$ cat src/rtl/vend_change_dispenser.sv
// Vending core: accumulates coins, strobes dispense once credit reaches PRICE,
// then pays back any remainder one coin at a time over a valid/ack handshake.
module vend_change_dispenser #(
  parameter int WIDTH = 8,
  parameter int PRICE = 75
) (
  input  logic             clk,
  input  logic             rst_n,
  input  logic             coin_valid,
  input  logic [1:0]       coin_code,
  input  logic             cancel,
  output logic [WIDTH-1:0] credit,
  output logic             dispense,
  output logic             change_valid,
  output logic [1:0]       change_coin,
  input  logic             change_ack,
  output logic             reject,
  output logic             busy
);

  typedef enum logic [1:0] {
    COLLECT = 2'd0,
    VEND    = 2'd1,
    CHANGE  = 2'd2
  } state_t;

  localparam logic [WIDTH-1:0] PRICE_W    = WIDTH'(PRICE);
  localparam logic [WIDTH:0]   CREDIT_MAX = {1'b0, {WIDTH{1'b1}}};

  state_t           state_q, state_d;
  logic [WIDTH-1:0] credit_q, credit_d;
  logic             dispense_q, dispense_d;
  logic             change_valid_q, change_valid_d;
  logic [1:0]       change_coin_q, change_coin_d;
  logic             reject_q, reject_d;
  logic             busy_q, busy_d;
  logic [WIDTH:0]   coin_sum;

  function automatic logic [WIDTH-1:0] coin_value(input logic [1:0] code);
    logic [WIDTH-1:0] v;
    case (code)
      2'b00:   v = WIDTH'(5);
      2'b01:   v = WIDTH'(10);
      2'b10:   v = WIDTH'(25);
      default: v = '0;
    endcase
    return v;
  endfunction

  function automatic logic [1:0] largest_coin(input logic [WIDTH-1:0] c);
    logic [1:0] code;
    if (c >= WIDTH'(25))      code = 2'b10;
    else if (c >= WIDTH'(10)) code = 2'b01;
    else                      code = 2'b00;
    return code;
  endfunction

  // One extra bit so a coin pushing credit past the register range is caught
  assign coin_sum = {1'b0, credit_q} + {1'b0, coin_value(coin_code)};

  always_comb begin
    state_d  = state_q;
    credit_d = credit_q;
    reject_d = 1'b0;

    unique case (state_q)
      COLLECT: begin
        if (coin_valid) begin
          if (coin_code == 2'b11 || coin_sum > CREDIT_MAX) reject_d = 1'b1;
          else                                            credit_d = coin_sum[WIDTH-1:0];
        end
        // Refund wins over vend when both apply on the same edge
        if (cancel && credit_d != '0)   state_d = CHANGE;
        else if (!(credit_d < PRICE_W)) state_d = VEND;
      end
      VEND: begin
        reject_d = coin_valid;
        credit_d = credit_q - PRICE_W;
        state_d  = (credit_d != '0) ? CHANGE : COLLECT;
      end
      CHANGE: begin
        reject_d = coin_valid;
        if (change_ack) begin
          credit_d = credit_q - coin_value(change_coin_q);
          if (credit_d == '0) state_d = COLLECT;
        end
      end
      default: state_d = COLLECT;
    endcase

    // Outputs are precomputed from the next state so they register with it
    dispense_d     = (state_d == VEND);
    change_valid_d = (state_d == CHANGE);
    change_coin_d  = change_valid_d ? largest_coin(credit_d) : 2'b00;
    busy_d         = (state_d != COLLECT);
  end

  always_ff @(posedge clk or negedge rst_n) begin
    if (!rst_n) begin
      state_q        <= COLLECT;
      credit_q       <= '0;
      dispense_q     <= 1'b0;
      change_valid_q <= 1'b0;
      change_coin_q  <= 2'b00;
      reject_q       <= 1'b0;
      busy_q         <= 1'b0;
    end else begin
      state_q        <= state_d;
      credit_q       <= credit_d;
      dispense_q     <= dispense_d;
      change_valid_q <= change_valid_d;
      change_coin_q  <= change_coin_d;
      reject_q       <= reject_d;
      busy_q         <= busy_d;
    end
  end

  assign credit       = credit_q;
  assign dispense     = dispense_q;
  assign change_valid = change_valid_q;
  assign change_coin  = change_coin_q;
  assign reject       = reject_q;
  assign busy         = busy_q;

endmodule

$ cat config.mk
export PLATFORM = ihp-sg13g2
export DESIGN_NAME = vend_change_dispenser
export DESIGN_NICKNAME = d
export VERILOG_FILES = /design/src/rtl/vend_change_dispenser.sv
export SDC_FILE = /design/constraint.sdc
export NUM_CORES = 1
export LEC_CHECK = 0
export BUFFER_PORTS_ARGS = -buffer_cell sg13g2_buf_2
export CAP_MARGIN = 20
export CORE_UTILIZATION = 60
export DETAILED_ROUTE_END_ITERATION = 10
export PLACE_DENSITY = 0.81
export SYNTH_ARGS = -nofsm -noshare
export SYNTH_HDL_FRONTEND = slang
export SYNTH_SLANG_ARGS = --single-unit
export TNS_END_PERCENT = 10
$ cat constraint.sdc
create_clock -name clk -period 4.3 [get_ports clk]
set_input_delay 0.215 -clock clk [delete_from_list [all_inputs] [get_ports clk]]
set_output_delay 0.215 -clock clk [all_outputs]
set_load 0.01 [all_outputs]
==> results of run 1 <==
[tightest hold or removal path, delay by kind of cell]
kind / cells / cell delay, ns
buf+inv: 1 / 0.06
compound gates: 1 / 0.04
simple gates: 1 / 0.07
[layout make-up]
type / count / area, µm² / area share
clock buffers: 3 / 43.5 / 0.0131
multi-input cells: 210 / 2160 / 0.649
repair buffers: 43 / 348 / 0.105
flip-flops and latches: 14 / 686 / 0.207
inverters: 16 / 87.1 / 0.0262
[metal layers]
layer,global-route usage,vias up,share of wire,routed length (µm)
Metal1,-,991,-,-
Metal2,0.232,937,0.48,3410
Metal3,0.137,113,0.45,3200
Metal4,0.00171,2,0.074,527
Metal5,0,-,0.00042,3
[cell families (layout without fill, tap and decap cells)]
logic type / count (synthesis) / after routing / synth area share
compound gates: 71 / 71 / 0.245
simple gates: 123 / 123 / 0.368
flops: 14 / 14 / 0.221
mux: 6 / 6 / 0.0351
buf+inv: 35 / 62 / 0.0832
xor+xnor: 10 / 10 / 0.0468
[stage by stage]
step / cell area [µm²] / cells / utilization / power [mW] / setup slack [ns]
floorplan: 3100 / 259 / - / 0.844 / 2.74
global placement: 3280 / 283 / 0.673 / 1.02 / 2.32
detailed placement: 3280 / 283 / 0.673 / 1.03 / 2.24
CTS: 3320 / 286 / 0.682 / 1.08 / 2.21
global route: 3320 / 286 / 0.682 / 1.19 / 1.99
finish: 3320 / 286 / 0.682 / 1.10 / 2.18
[placed cells by master, fill, tap and decap left out, drive strengths merged, types with 7 or more instances in the layout]
cell,count
nor2,19
dfrbpq,14
buf,46
and2,8
or2,8
nor2b,7
nand2,20
nand2b,11
nand4,10
nor3,9
a21oi,17
nand3,16
o21ai,18
a22oi,16
a21o,13
a221oi,7
inv,16
xnor2,10
[registers in the layout (all words and copies together) (netlist names)]
| register | flops |
|---|---|
| reject | 1 |
| state_q | 1 |
| change_coin | 2 |
| busy | 1 |
| credit | 8 |
| dispense | 1 |
[worst paths after layout]
path | startpoint | endpoint | slack (ns)
max | credit[1] | busy | 2.18
min | cancel | dispense | 0.25
max reg2reg | credit[1] | busy | 2.18
min reg2reg | dispense | reject | 0.45
max in group asynchronous | rst_n | credit[5] | 3.74
min in group asynchronous | rst_n | credit[3] | 0.27
[power breakdown]
group	switching (mW)	internal, mW	total (mW)
combinational	0.445	0.292	0.737
clock	0.0281	0.0258	0.0540
sequential	0.0459	0.263	0.309
==> flow_summary.json, run 1 <==
{
  "outcome": "complete, no violations",
  "initial_core_util": 0.637,
  "post_cts_resized": 0,
  "drtPass1Iterations": 4,
  "clkSinkCount": 14,
  "h-tree-depth": 1,
  "grt.overflow.total": 0,
  "vias_per_cell": 7.14,
  "drc": 0,
  "drv_fanout": 0,
  "die_area_um2": 11400,
  "worstPathCellList": "buf_1 -> buf_1 -> nand4_1 -> and4_1 -> a22oi_1 -> mux2_1 -> nor3_2 -> nand4_1 -> a221oi_1 -> nand2b_1",
  "synth_cells": 259,
  "slew_viol_final": 0,
  "clk-insertion-delay-late_ns": 0.18,
  "grt_usage": 0.0897,
  "fmax_mhz": 471,
  "antenna_found_initial": 0,
  "endpoint_kind": "flip-flop",
  "drive_above_1_share": 0.0909,
  "finalNetCount": 295,
  "hold_ws_ns": 0.245,
  "path_max_fanout": 8,
  "port_buffers": 20,
  "grt_max_degree": 9,
  "ant_nets": 0,
  "crit_slowest_cell": "nand4_1",
  "wl_per_cell_um": 25.0,
  "crit_type": "flip-flop to flip-flop",
  "critical_path_arrival_ns": 2.18,
  "synth_ff_type": "dfrbpq_1",
  "synth_top_area_cell": "dfrbpq_1",
  "yosysWarningCount": 1,
  "gp_congestion": 0.519,
  "rsz0062_at_grt": "false",
  "antenna_cells": 0,
  "fin_tns_setup_ns": 0,
  "fin_worst_skew_ns": 0.00564,
  "power.density_nw_per_um2": 331,
  "syn_nets": 266,
  "syn_to_final_growth_pct": 7.14,
  "p_leak_nw": 107,
  "die_w_um": 107,
  "crit_path_max_incr_delay_ns": 0.27,
  "max-cap-violations": 0,
  "die_h_um": 107,
  "post-cts-setup-buffers": 0,
  "clockRootBuffer": "buf_4",
  "cts_tree": "built",
  "synth-seq-area-share": 0.221,
  "hold_path.class": "input pin to flip-flop",
  "startpoint_type": "flip-flop",
  "min_path_cells": 3,
  "synthTopCellsByCount": "nand2_1 (20), nor2_1 (19), o21ai_1 (18), a21oi_1 (17)",
  "synth_most_common_cell": "nand2_1",
  "fin_crit_sh": 0.494,
  "cts-buffers-inserted": 3,
  "synth.area.top_cells": "dfrbpq_1 (22%), a22oi_1 (5.6%), o21ai_1 (5.3%)",
  "syn_avg_cell_area_um2": 12.0,
  "dp_hpwl_mm": 5.70,
  "fill_cells": 275,
  "ys_seq_elements": 14,
  "path_delay_family": "simple AND/OR/NAND/NOR gates",
  "grt_pass1_vias": 1915,
  "cts.path.max_buffers": 2,
  "irDropWorstVdd_uv": 4530,
  "drt_iter0_drc": 214,
  "path_depth": 10,
  "cts_hold_buf": 0,
  "r2r_cells": 10,
  "row_count": 18,
  "setup_viol": 0,
  "coreArea_um2": 4870,
  "nWellTaps": 0,
  "vias": 2043,
  "io_pins": 21,
  "relSlewSlack": 0.889,
  "synth_cell_types": 30,
  "tightestPinTransition_ns": 0.278,
  "min_period_ns": 2.12,
  "netlist.area_leader.share": 0.221,
  "critPathBufInv": 2,
  "routed_wl_mm": 7.15,
  "hold_viol": 0,
  "syn_area_um2": 3100,
  "worstPathRequired_ns": 4.36,
  "clk_pin_slew_ns": 0.05,
  "grt_pass1_wl_mm": 11.7
}
(Power assumes the default switching activity.)
==> run 2: changes to the inputs <==
--- a/config.mk
+++ b/config.mk
@@ -7,9 +7,10 @@
 export LEC_CHECK = 0
 export BUFFER_PORTS_ARGS = -buffer_cell sg13g2_buf_2
 export CAP_MARGIN = 20
-export CORE_UTILIZATION = 60
+export CORE_ASPECT_RATIO = 0.7
+export CORE_UTILIZATION = 55
 export DETAILED_ROUTE_END_ITERATION = 10
-export PLACE_DENSITY = 0.81
+export PLACE_DENSITY = 0.79
 export SYNTH_ARGS = -nofsm -noshare
 export SYNTH_HDL_FRONTEND = slang
 export SYNTH_SLANG_ARGS = --single-unit
==> constraint.sdc (replaced) <==
create_clock -name clk -period 1.7 [get_ports clk]
set_input_delay 0.085 -clock clk [delete_from_list [all_inputs] [get_ports clk]]
set_output_delay 0.085 -clock clk [all_outputs]
set_load 0.01 [all_outputs]
==> flow_summary.json, run 2 (synthesized netlist as in run 1, its figures left out) <==
{
  "outcome": "finished with violations",
  "violations": "negative setup slack",
  "endpoint_kind": "flip-flop",
  "multi_input_area_um2": 2190,
  "cp-endpoint": "change_coin[0]",
  "die_w_um": 125,
  "h-tree-depth": 1,
  "wl_metal4_um": 446,
  "die_h_um": 97.8,
  "hold_viol": 0,
  "coreArea_um2": 5400,
  "dp_hpwl_mm": 6.11,
  "clk_pin_slew_ns": 0.05,
  "worstPathRequired_ns": 1.77,
  "crit_start": "credit[1]",
  "use_metal2": 0.193,
  "row_count": 16,
  "fmax_mhz": 585,
  "largest_reg_flops": 8,
  "drv_fanout": 0,
  "routed_wl_mm": 7.95,
  "vias": 2224,
  "top_usage_layer": "Metal2",
  "antenna_found_initial": 0,
  "cts-buffers-inserted": 3,
  "drt_iter0_drc": 238,
  "clk-insertion-delay-late_ns": 0.18,
  "dp_slack_ns": -0.0448,
  "instances_no_fill": 330,
  "cts_hold_buf": 0,
  "fin_crit_sh": 1.01,
  "grt_usage": 0.0837,
  "min_period_ns": 1.71,
  "dpl.cell_count": 309,
  "drc": 0,
  "rsz0062_at_grt": "true",
  "wl_metal2_mm": 3.60,
  "tightestPinTransition_ns": 0.260,
  "drive_above_1_share": 0.136,
  "critical_path_arrival_ns": 1.78,
  "setup_slack_ns": -0.00902,
  "clkSinkCount": 14,
  "r2r_cells": 12,
  "drtPass1Iterations": 4,
  "grt_use_metal4": 0,
  "setup_viol": 3,
  "grt_pass1_vias": 2050,
  "initial_core_util": 0.574,
  "fin_worst_skew_ns": 0.00543,
  "slew_viol_final": 0,
  "seq_area_um2": 693,
  "irDropWorstVdd_uv": 10400,
  "syn_to_final_growth_pct": 20.3,
  "startpoint_type": "flip-flop",
  "cts.path.max_buffers": 2,
  "hold_ws_ns": 0.110,
  "gp_congestion": 0.477,
  "routed-wl-metal3_mm": 3.90,
  "antenna_cells": 0,
  "fill_cells": 290,
  "grt_max_degree": 9,
  "io_pins": 21,
  "relSlewSlack": 0.896,
  "power.density_nw_per_um2": 847,
  "hold_path.class": "input pin to flip-flop",
  "die_area_um2": 12200,
  "path_max_fanout": 5,
  "max-cap-violations": 0,
  "final_cell_mix": "buf_1 (56), buf_2 (27), nand2_1 (20), nor2_1 (19), o21ai_1 (18)",
  "crit_type": "flip-flop to flip-flop",
  "p_leak_nw": 123,
  "vias_per_cell": 6.74,
  "reg2reg_slack_ns": -0.009,
  "ant_nets": 0,
  "finalNetCount": 339,
  "grt.overflow.total": 0,
  "wl_per_cell_um": 24.1,
  "grtUsagemetal3": 0.148,
  "port_buffers": 20,
  "cts_tree": "built",
  "timing.rr.start": "credit[1]",
  "grt_pass1_wl_mm": 12.0,
  "fin_util": 0.691,
  "nWellTaps": 0,
  "r2r_end": "change_coin[0]",
  "layout_commonest_cell": "buf_1",
  "hp-start": "coin_valid",
  "clockRootBuffer": "buf_4"
}
==> run 2: cell types whose count changed in the layout (fill, tap and decap cells not counted), sizes merged <==
cell	change
buf	+44
==> run 2: where the power goes <==
part | internal, mW | switching, mW
Clock | 0.0651 | 0.0655
Sequential | 0.676 | 0.104
Combinational | 0.961 | 1.28
Total | 1.70 | 1.45
==> run 2: worst min-delay path by stage <==
stage,end,depth (start not counted)
2_1_floorplan,busy,0
3_3_place_gp,reject,3
3_5_place_dp,reject,3
4_1_cts,reject,3
5_1_grt,reject,3
6_report,reject,3
==> run 2: worst max-delay path: stages (launching register included) <==
cell and delay (ns):
dfrbpq_2 0.22, a21o_2 0.15, a22oi_1 0.16, buf_1 0.13, o21ai_1 0.08, buf_2 0.10, buf_1 0.09, nand2_1 0.06
nand4_1 0.12, or4_1 0.19, a22oi_1 0.13, inv_1 0.08, and4_1 0.10
==> run 2: per-layer routing <==
metal   vias to the layer above  part of all wire
Metal5                        -                 0
Metal4                        0             0.056
Metal3                       99              0.49
Metal2                     1047              0.45
Metal1                     1078                 -
==> run 2: cell type report <==
| class | instances | share of cell area |
|---|---|---|
| clock buffers | 3 | 0.0117 |
| inverters | 16 | 0.0234 |
| multi-input cells | 210 | 0.586 |
| flip-flops and latches | 14 | 0.186 |
| repair buffers | 87 | 0.193 |
==> run 2: through the flow <==
stage,setup TNS (ns),power (mW),instance area [µm²]
floorplan,0,2.13,3100
global placement,-0.0511,2.71,3470
detailed placement,-0.0448,2.74,3470
CTS,0,2.92,3550
global route,-0.350,3.39,3730
finish,-0.0224,3.16,3730
==> run 2: timing repair <==
action	4_1_cts	5_1_grt
resized for setup	4	15
endpoints found under the setup margin	1	6
hold endpoints to repair	0	0
setup buffers	3	16
pin swaps	4	18
==> run 3: changes to the inputs <==
--- a/config.mk
+++ b/config.mk
@@ -7,7 +7,7 @@
 export LEC_CHECK = 0
 export BUFFER_PORTS_ARGS = -buffer_cell sg13g2_buf_2
 export CAP_MARGIN = 20
-export CORE_ASPECT_RATIO = 0.7
+export CORE_ASPECT_RATIO = 1.2
 export CORE_UTILIZATION = 55
 export DETAILED_ROUTE_END_ITERATION = 10
 export PLACE_DENSITY = 0.79
==> flow_summary.json, run 3 (synthesized netlist as in run 1, its figures left out) <==
{
  "wl_metal2_mm": 4.22,
  "slew_viol_final": 0,
  "grt_max_degree": 9,
  "dp_slack_ns": -0.0472,
  "clk_pin_slew_ns": 0.05,
  "finalNetCount": 342,
  "power.density_nw_per_um2": 851,
  "crit_type": "flip-flop to flip-flop",
  "gp_congestion": 0.534,
  "endpoint_kind": "flip-flop",
  "routed_wl_mm": 8.02,
  "grt_pass1_vias": 2003,
  "fin_crit_sh": 1.02,
  "relSlewSlack": 0.868,
  "drc": 0,
  "io_pins": 21,
  "cts-buffers-inserted": 3,
  "hold_ws_ns": 0.110,
  "design_area_um2": 3840,
  "vias": 2245,
  "vias_per_cell": 6.74,
  "drt_iter0_drc": 226,
  "routed-wl-metal3_mm": 3.13,
  "setup_slack_ns": -0.0270,
  "placed_area_um2": 3550,
  "drtPass1Iterations": 5,
  "h-tree-depth": 1,
  "die_area_um2": 12100,
  "fmax_mhz": 579,
  "max-cap-violations": 0,
  "antenna_found_initial": 0,
  "violations": "negative setup slack",
  "hold_viol": 0,
  "clk-insertion-delay-late_ns": 0.17,
  "final_cell_mix": "buf_1 (57), buf_2 (26), nand2_1 (20), nor2_1 (19), o21ai_1 (18)",
  "layout_commonest_cell": "buf_1",
  "wl_per_cell_um": 24.1,
  "worstPathCellList": "buf_8 -> a21o_2 -> a22oi_1 -> buf_2 -> a22oi_1 -> o21ai_1 -> nor3_2 -> buf_1 -> or4_1 -> a22oi_1 -> inv_1 -> and4_1",
  "antenna_cells": 0,
  "wl_metal4_um": 673,
  "die_h_um": 117,
  "syn_to_final_growth_pct": 24.1,
  "setup_viol": 3,
  "drv_fanout": 0,
  "critPathBufInv": 4,
  "rsz0062_at_grt": "true",
  "cts_tree": "built",
  "grt.overflow.total": 0,
  "path_delay_family": "compound AO/OA/AOI/OAI gates",
  "min_period_ns": 1.73,
  "hold_path.class": "input pin to flip-flop",
  "ant_nets": 0,
  "worstPathRequired_ns": 1.77,
  "crit_path_max_incr_delay_ns": 0.21,
  "fin_worst_skew_ns": 0.000963,
  "cts.path.max_buffers": 2,
  "path_common_cell": "a22oi_1",
  "grt_pass1_wl_mm": 12.0,
  "fin_tns_setup_ns": -0.0479,
  "die_w_um": 104,
  "fill_cells": 281,
  "p_leak_nw": 119,
  "crit_slowest_cell": "dfrbpq_2",
  "grt_usage": 0.0860,
  "startpoint_type": "flip-flop",
  "outcome": "finished with violations",
  "cts_hold_buf": 0,
  "nWellTaps": 0,
  "port_buffers": 20,
  "critical_path_arrival_ns": 1.79,
  "irDropWorstVdd_uv": 9420,
  "largest_reg_flops": 8,
  "clockRootBuffer": "buf_4",
  "row_count": 21,
  "clkSinkCount": 14,
  "initial_core_util": 0.573,
  "drive_above_1_share": 0.144,
  "coreArea_um2": 5410,
  "dp_hpwl_mm": 6.13,
  "path_max_fanout": 3,
  "tightestPinTransition_ns": 0.332
}
==> run 3: cell types whose count changed in the layout (fill, tap and decap cells not counted), sizes merged <==
cell	change
buf	+3
==> run 3: routing by layer <==
layer	up-vias	part of all wire	track usage
Metal5	-	0	0
Metal4	0	0.084	0.00279
Metal3	139	0.39	0.116
Metal2	1012	0.53	0.242
Metal1	1094	-	-
==> run 3: timing repair <==
| action | CTS | global route |
|---|---|---|
| pin swaps | 2 | 15 |
| setup buffers | 4 | 7 |
| endpoints found under the setup margin | 1 | 7 |
| cloned | 0 | 0 |
| resized for setup | 5 | 22 |
==> run 3: where the power goes <==
part           switching (mW)  internal, mW
sequential              0.101         0.674
combinational            1.29          1.08
clock                  0.0644        0.0651
total                    1.46          1.82
==> run 3: final timing paths <==
path,start,end,slack (ns),cells past startpoint
worst max-delay path,credit[1],change_coin[0],-0.03,12
min in group asynchronous,rst_n,credit[1],0.14,1
worst min-delay path,cancel,dispense,0.11,3
max in group asynchronous,rst_n,credit[5],1.28,2
worst min register to register,dispense,reject,0.51,2
worst max register to register,credit[1],change_coin[0],-0.03,12
==> run 3: worst min-delay path, stage by stage <==
cell and delay (ns):
buf_2 0.06, nand2b_1 0.06, a221oi_1 0.05
==> run 3: cell type report <==
type,instances,area (µm²),area share
sequential,14,691,0.180
clock buffer,3,43.5,0.0113
timing repair buffer,90,827,0.215
inverter,16,87.1,0.0227
multi-input combinational,210,2200,0.571
==> run 3: through the flow <==
step,util,power (mW),cells
after floorplan,-,2.13,259
after detailed placement,0.656,2.78,319
final,0.711,3.27,333
after CTS,0.674,2.99,326
after global placement,0.656,2.76,319
after global routing,0.711,3.50,333
